File: config.mk
export PLATFORM = asap7
export DESIGN_NAME = wb_async_mem_initiator
export DESIGN_NICKNAME = d
export VERILOG_FILES = /design/src/rtl/async_mem_pkg.sv /design/src/rtl/async_mem_wait_cnt.sv /design/src/rtl/wb_async_mem_initiator.sv
export SDC_FILE = /design/constraint.sdc
export NUM_CORES = 1
export LEC_CHECK = 0
export BUFFER_PORTS_ARGS = -buffer_cell BUFx2_ASAP7_75t_R
export CAP_MARGIN = 10
export CORE_ASPECT_RATIO = 0.75
export CORE_MARGIN = 1.5
export CORE_UTILIZATION = 52
export CORNER = BC
export DETAILED_ROUTE_END_ITERATION = 7
export PLACE_DENSITY = 0.91
export REMOVE_ABC_BUFFERS = 1
export SYNTH_ARGS = -nofsm -noshare
export SYNTH_HDL_FRONTEND = slang
export SYNTH_SLANG_ARGS = --single-unit
File: constraint.sdc
# times in ps, capacitances in fF
create_clock -name wb_clk_i -period 265 [get_ports wb_clk_i]
set_clock_uncertainty 15 [all_clocks]
set_input_delay 13.25 -clock wb_clk_i [delete_from_list [all_inputs] [get_ports wb_clk_i]]
set_output_delay 13.25 -clock wb_clk_i [all_outputs]
set_load 2 [all_outputs]
File: src/rtl/async_mem_pkg.sv
// Shared types and constants for the Wishbone-to-async-static-memory initiator.
package async_mem_pkg;

  localparam int WST_W  = 5;
  localparam int IDCY_W = 4;
  localparam int BL     = 4;
  localparam int CNT_W  = WST_W;

  typedef enum logic [2:0] {
    IDLE   = 3'd0,
    SETUP  = 3'd1,
    STROBE = 3'd2,
    HOLD   = 3'd3,
    TURN   = 3'd4
  } state_e;

  // Levels driven onto the memory bus whenever no access is in progress.
  localparam logic          CS_N_IDLE  = 1'b1;
  localparam logic          OE_N_IDLE  = 1'b1;
  localparam logic          WE_N_IDLE  = 1'b1;
  localparam logic [BL-1:0] BLS_N_IDLE = 4'hF;

  function automatic logic bus_active(input state_e s);
    return (s == SETUP) || (s == STROBE) || (s == HOLD);
  endfunction

endpackage

File: src/rtl/async_mem_wait_cnt.sv
// Loadable down-counter with a zero flag; times both the strobe and turnaround phases.
module async_mem_wait_cnt #(
  parameter int W = 5
) (
  input  logic         clk_i,
  input  logic         rst_n_i,
  input  logic         load_i,
  input  logic [W-1:0] load_val_i,
  output logic         zero_o
);

  logic [W-1:0] cnt_q;
  logic [W-1:0] cnt_d;

  // Next count: load wins, otherwise decrement and saturate at zero.
  always_comb begin
    cnt_d = cnt_q;
    if (load_i) begin
      cnt_d = load_val_i;
    end else if (cnt_q != {W{1'b0}}) begin
      cnt_d = cnt_q - {{(W-1){1'b0}}, 1'b1};
    end else begin
      cnt_d = cnt_q;
    end
  end

  // Count register.
  always_ff @(posedge clk_i or negedge rst_n_i) begin
    if (!rst_n_i) begin
      cnt_q <= {W{1'b0}};
    end else begin
      cnt_q <= cnt_d;
    end
  end

  assign zero_o = (cnt_q == {W{1'b0}});

endmodule

File: src/rtl/wb_async_mem_initiator.sv
// Wishbone slave that turns each request into one access on a 32-bit async static-memory bus
// with run-time programmable wait states and turnaround.
module wb_async_mem_initiator
  import async_mem_pkg::*;
#(
  parameter int AW = 24,
  parameter int DW = 32
) (
  input  logic          wb_clk_i,
  input  logic          wb_rst_n_i,
  input  logic [AW-1:0] wb_adr_i,
  input  logic [DW-1:0] wb_dat_i,
  output logic [DW-1:0] wb_dat_o,
  input  logic [BL-1:0] wb_sel_i,
  input  logic          wb_we_i,
  input  logic          wb_cyc_i,
  input  logic          wb_stb_i,
  output logic          wb_ack_o,
  input  logic [IDCY_W-1:0] idcy_i,
  input  logic [WST_W-1:0]  wst1_i,
  input  logic [WST_W-1:0]  wst2_i,
  output logic [AW-1:0] mem_a_o,
  input  logic [DW-1:0] mem_d_i,
  output logic [DW-1:0] mem_d_o,
  output logic          mem_d_oe,
  output logic          mem_cs_n,
  output logic          mem_oe_n,
  output logic          mem_we_n,
  output logic [BL-1:0] mem_bls_n
);

  state_e state_q, state_d;

  logic [AW-1:0]     mem_a_q;
  logic [DW-1:0]     mem_d_q;
  logic [DW-1:0]     dat_o_q;
  logic [BL-1:0]     sel_q;
  logic              we_q;
  logic [WST_W-1:0]  wst1_q, wst2_q;
  logic [IDCY_W-1:0] idcy_q;
  logic              abort_q, abort_d;
  logic              ack_q, ack_d;
  logic              cs_n_q, cs_n_d;
  logic              oe_n_q, oe_n_d;
  logic              we_n_q, we_n_d;
  logic [BL-1:0]     bls_n_q, bls_n_d;
  logic              d_oe_q, d_oe_d;

  logic              accept_s;
  logic              we_eff_s;
  logic              cap_s;
  logic              cnt_load_s;
  logic [CNT_W-1:0]  cnt_val_s;
  logic              cnt_zero_s;
  logic [IDCY_W-1:0] idcy_m1_s;

  assign accept_s  = (state_q == IDLE) && wb_cyc_i && wb_stb_i;
  // Direction is needed one cycle before it is registered, to drive SETUP outputs.
  assign we_eff_s  = accept_s ? wb_we_i : we_q;
  assign cap_s     = (state_q == STROBE) && cnt_zero_s && !we_q;
  assign idcy_m1_s = idcy_q - {{(IDCY_W-1){1'b0}}, 1'b1};

  async_mem_wait_cnt #(.W(CNT_W)) u_wait_cnt (
    .clk_i      (wb_clk_i),
    .rst_n_i    (wb_rst_n_i),
    .load_i     (cnt_load_s),
    .load_val_i (cnt_val_s),
    .zero_o     (cnt_zero_s)
  );

  // Next-state logic and phase-counter loading.
  always_comb begin
    state_d    = state_q;
    cnt_load_s = 1'b0;
    cnt_val_s  = {CNT_W{1'b0}};
    case (state_q)
      IDLE: begin
        if (wb_cyc_i && wb_stb_i) state_d = SETUP;
        else                      state_d = IDLE;
      end
      SETUP: begin
        state_d    = STROBE;
        cnt_load_s = 1'b1;
        cnt_val_s  = we_q ? wst2_q : wst1_q;
      end
      STROBE: begin
        if (cnt_zero_s) state_d = HOLD;
        else            state_d = STROBE;
      end
      HOLD: begin
        if (idcy_q == {IDCY_W{1'b0}}) begin
          state_d = IDLE;
        end else begin
          state_d    = TURN;
          cnt_load_s = 1'b1;
          cnt_val_s  = {{(CNT_W-IDCY_W){1'b0}}, idcy_m1_s};
        end
      end
      TURN: begin
        if (cnt_zero_s) state_d = IDLE;
        else            state_d = TURN;
      end
      default: state_d = IDLE;
    endcase
  end

  // Bus outputs are decoded from the next state so the pins come straight from flops.
  always_comb begin
    cs_n_d  = bus_active(state_d) ? 1'b0 : CS_N_IDLE;
    oe_n_d  = ((state_d == STROBE) && !we_eff_s) ? 1'b0 : OE_N_IDLE;
    we_n_d  = ((state_d == STROBE) && we_eff_s) ? 1'b0 : WE_N_IDLE;
    bls_n_d = ((state_d == STROBE) && we_eff_s) ? ~sel_q : BLS_N_IDLE;
    d_oe_d  = bus_active(state_d) && we_eff_s;
    ack_d   = (state_q == STROBE) && cnt_zero_s && !abort_q && wb_cyc_i;
    if (accept_s) begin
      abort_d = 1'b0;
    end else if (((state_q == SETUP) || (state_q == STROBE)) && !wb_cyc_i) begin
      abort_d = 1'b1;
    end else begin
      abort_d = abort_q;
    end
  end

  // FSM state register.
  always_ff @(posedge wb_clk_i or negedge wb_rst_n_i) begin
    if (!wb_rst_n_i) begin
      state_q <= IDLE;
    end else begin
      state_q <= state_d;
    end
  end

  // Registered memory-bus controls and Wishbone handshake.
  always_ff @(posedge wb_clk_i or negedge wb_rst_n_i) begin
    if (!wb_rst_n_i) begin
      cs_n_q  <= CS_N_IDLE;
      oe_n_q  <= OE_N_IDLE;
      we_n_q  <= WE_N_IDLE;
      bls_n_q <= BLS_N_IDLE;
      d_oe_q  <= 1'b0;
      ack_q   <= 1'b0;
      abort_q <= 1'b0;
    end else begin
      cs_n_q  <= cs_n_d;
      oe_n_q  <= oe_n_d;
      we_n_q  <= we_n_d;
      bls_n_q <= bls_n_d;
      d_oe_q  <= d_oe_d;
      ack_q   <= ack_d;
      abort_q <= abort_d;
    end
  end

  // Request capture and read-data capture; timing is frozen for the whole access.
  always_ff @(posedge wb_clk_i or negedge wb_rst_n_i) begin
    if (!wb_rst_n_i) begin
      mem_a_q <= {AW{1'b0}};
      mem_d_q <= {DW{1'b0}};
      dat_o_q <= {DW{1'b0}};
      sel_q   <= {BL{1'b0}};
      we_q    <= 1'b0;
      wst1_q  <= {WST_W{1'b0}};
      wst2_q  <= {WST_W{1'b0}};
      idcy_q  <= {IDCY_W{1'b0}};
    end else begin
      if (accept_s) begin
        mem_a_q <= wb_adr_i;
        sel_q   <= wb_sel_i;
        we_q    <= wb_we_i;
        wst1_q  <= wst1_i;
        wst2_q  <= wst2_i;
        idcy_q  <= idcy_i;
        if (wb_we_i) mem_d_q <= wb_dat_i;
        else         mem_d_q <= mem_d_q;
      end else begin
        mem_a_q <= mem_a_q;
      end
      if (cap_s) dat_o_q <= mem_d_i;
      else       dat_o_q <= dat_o_q;
    end
  end

  assign mem_a_o   = mem_a_q;
  assign mem_d_o   = mem_d_q;
  assign mem_d_oe  = d_oe_q;
  assign mem_cs_n  = cs_n_q;
  assign mem_oe_n  = oe_n_q;
  assign mem_we_n  = we_n_q;
  assign mem_bls_n = bls_n_q;
  assign wb_dat_o  = dat_o_q;
  assign wb_ack_o  = ack_q;

endmodule

==> results_dict.tcl <==
set metrics [dict create \
    status "finished, violations left" \
    violations "negative hold slack" \
    max_stage_delay_ps 61 \
    synth_top_cell_by_area "DFFASRHQNx1" \
    highest_layer "M5" \
    post-route-period-util_pct 96.60 \
    worstPathArrival_ps 292 \
    worst_path_most_repeated_cell "BUFx2" \
    min-delay-start "mem_d_i[29]" \
    n_antenna_cell 0 \
    fin_area_sq_um 139.1 \
    synth_comb_area_leader "simple AND/OR/NAND/NOR gates" \
    wl_per_cell_um 2.702 \
    drc 0 \
    grtUsageTotal_pct 12.56 \
    placedCellCount 928 \
    synthAdderAreaFrac_pct 0 \
    syn_area_sq_um 81.08 \
    vias 9616 \
    setup_viol_count_final 0 \
    insertion_delay_ps 64 \
    cts_sinks 125 \
    vdd_drop_max_mv 11.97 \
    hold_violations 44 \
    powerDensity_nw_per_um2 31250 \
    max_freq_mhz 3906 \
    drt_pass1_iterations 4 \
    slew_violations 0 \
    cts_setup_buffers 0 \
    hp-class "in2reg" \
    end_kind "register" \
    cts_resized 0 \
    die_w_um 17.42 \
    core_sq_um 151.3 \
    grt_max_degree 52 \
    wl_m3_mm 1.761 \
    utilization_pct 91.95 \
    crit_chain "AND5x2, BUFx3, AND3x1, BUFx2, AO21x1, BUFx2" \
    syn_inst 534 \
    final_cell_count_no_fill 1388 \
    area_growth_pct 71.54 \
    drt-initial-drc-count 249 \
    grt_pass1_vias 7051 \
    cp-start-kind "register" \
    routabilityCongestion 0.5706 \
    ios 208 \
    synth_area_leaders "DFFASRHQNx1, AO21x1, NOR2x1, INVx1, AND3x1" \
    synth_top_area_share_pct 58.44 \
    routed_wl_mm 3.750 \
    synth_compound_area_share_pct 15.21 \
    synthDistinctLibCells 29 \
    placed_area_sq_um 102.5 \
    start_util_pct 53.60 \
    yosys_warnings 1 \
    yosysSeqAreaShare_pct 58.44 \
    rsz0062_at_grt "false" \
    vias_per_cell 6.928 \
    cts-root-buf "BUFx4" \
    clk_path_buf_depth 2 \
    cp_slowest_cell "DFFASRHQNx1" \
    tns_ps 0 \
    layout_common_cells "BUFx2, DFFASRHQNx1, TIEHIx1" \
    p_leak_nw 68.01 \
    die_area_sq_um 240.6 \
    avgSynthCellArea_sq_um 0.1518 \
    crit_fanout 35 \
    synth_seq_cells 125 \
    grt_pass1_wl_mm 3.807 \
    drive_above_1_share_pct 55.42 \
    required_ps 301 \
    rr_startpoint "state_q[2]$_DFF_PN0_" \
    ctsHtreeMaxLevel 4 \
    rows 39 \
    crit_type "reg2reg" \
    tightest_slew_ps 156.8 \
    synth_simple_gate_area_share_pct 16.08 \
    p_total_w 0.004347 \
    die_y_um 13.81 \
    slew_headroom_pct 51.01 \
    layout.nets 1408 \
    ant_nets 0 \
    synth-xor-area-share_pct 0.7912 \
    clkTransAtPathRegs_ps 13 \
    whs_ps -16.49 \
    layout_commonest_cell "BUFx2" \
    grt_overflow_total 0 \
    wl_m2_um 939 \
    dr_wl_m4_um 804 \
    cap_violations 0 \
    numCtsBuffers 17 \
    crit_start "state_q[2]$_DFF_PN0_" \
    cts_tree "built" \
    io_buffer_count 207 \
    fin_crit_ps 256.0 \
    hpwlAfterDp_mm 1.455 \
]
-- critical path: cells and delay by family (launching register included) --
kind	cells	cell delay, ps
AO/OA/AOI/OAI	1	13
flip-flops	1	61
AND/OR/NAND/NOR	2	69
buffers and inverters	3	74
-- area by class of cell --
cell class	instances	area, sq um
fillers	307	12.17
repair buffers	649	47.88
multi-input cells	273	26.01
inverters	106	4.636
clock inverters	13	1.648
flip-flops and latches	125	47.39
clock buffers	19	3.776
well taps	78	2.274
tie cells	125	5.468
-- stage by stage --
step,worst slack [ps],hold slack (ps)
4_1_cts,31.35,-49.46
3_5_place_dp,45.88,8.458
6_report,9.014,-16.49
5_1_grt,8.721,-16.08
2_1_floorplan,-155.6,-27.54
3_3_place_gp,49.81,8.429
-- timing repair --
item,in CTS,in global routing
hold endpoints to repair,237,223
endpoints found under the setup margin,0,0
hold buffers,195,233
-- report_power, final --
| part | internal [W] | total (W) | switching (W) |
|---|---|---|---|
| Sequential | 0.00115 | 0.00144 | 0.000299 |
| Clock | 0.000433 | 0.000796 | 0.000362 |
| Combinational | 0.00110 | 0.00211 | 0.00101 |
-- logic make-up after synthesis --
| logic type | count (synthesis) |
|---|---|
| and+or+nand+nor | 141 |
| xor gates and xnor gates | 4 |
| AOI/OAI and AO/OA | 128 |
| other | 1 |
| DFF | 125 |
| buffers and inverters | 135 |
-- cells in the mapped netlist --
cell type    instances
DFFASRHQNx1        125
INVx1              106
AO21x1              89
NOR2x1              75
AND3x1              33
AO21x2              20
BUFx2               16
BUFx3                9
NAND2x1              7
OR3x1                7
AND2x2               6
AND4x1               5
BUFx12f              4
OA21x2               4
OR2x2                4
AND5x2               3
AOI21x1              3
OAI21x1              3
AOI22x1              2
OAI22x1              2
XNOR2x2              2
XOR2x2               2
AO211x2              1
AO222x2              1
AO32x1               1
OA22x2               1
OA33x2               1
OR4x1                1
TIEHIx1              1
-- flip-flops by register name, summed over array words and instances, names as in the netlist --
register          count
mem_d_o              32
wb_dat_o             32
mem_a_o              24
u_wait_cnt.cnt_q      5
wst1_q                5
wst2_q                5
idcy_q                4
mem_bls_n             4
sel_q                 4
state_q               3
abort_q               1
mem_cs_n              1
mem_d_oe              1
mem_oe_n              1
mem_we_n              1
wb_ack_o              1
we_q                  1
-- path summary, 6_finish.rpt --
path	endpoint	slack, ps	cells after the start
max	mem_d_o[30]$_DFFE_PN0P_	9	6
min in group asynchronous	wb_dat_o[11]$_DFFE_PN0P_	8	7
min	wb_dat_o[29]$_DFFE_PN0P_	-16	5
max in group asynchronous	mem_d_o[18]$_DFFE_PN0P_	125	7
min reg2reg	wb_ack_o$_DFF_PN0_	31	1
max reg2reg	mem_d_o[30]$_DFFE_PN0P_	9	6
-- per-layer routing --
| metal | vias up | global-route usage (%) |
|---|---|---|
| M1 | 3081 | - |
| M2 | 4709 | 25.24 |
| M3 | 1576 | 24.59 |
| M4 | 250 | 8.583 |
| M5 | 0 | 3.696 |
| M6 | 0 | 0 |
| M7 | - | 0 |
(Power assumes the default switching activity.)
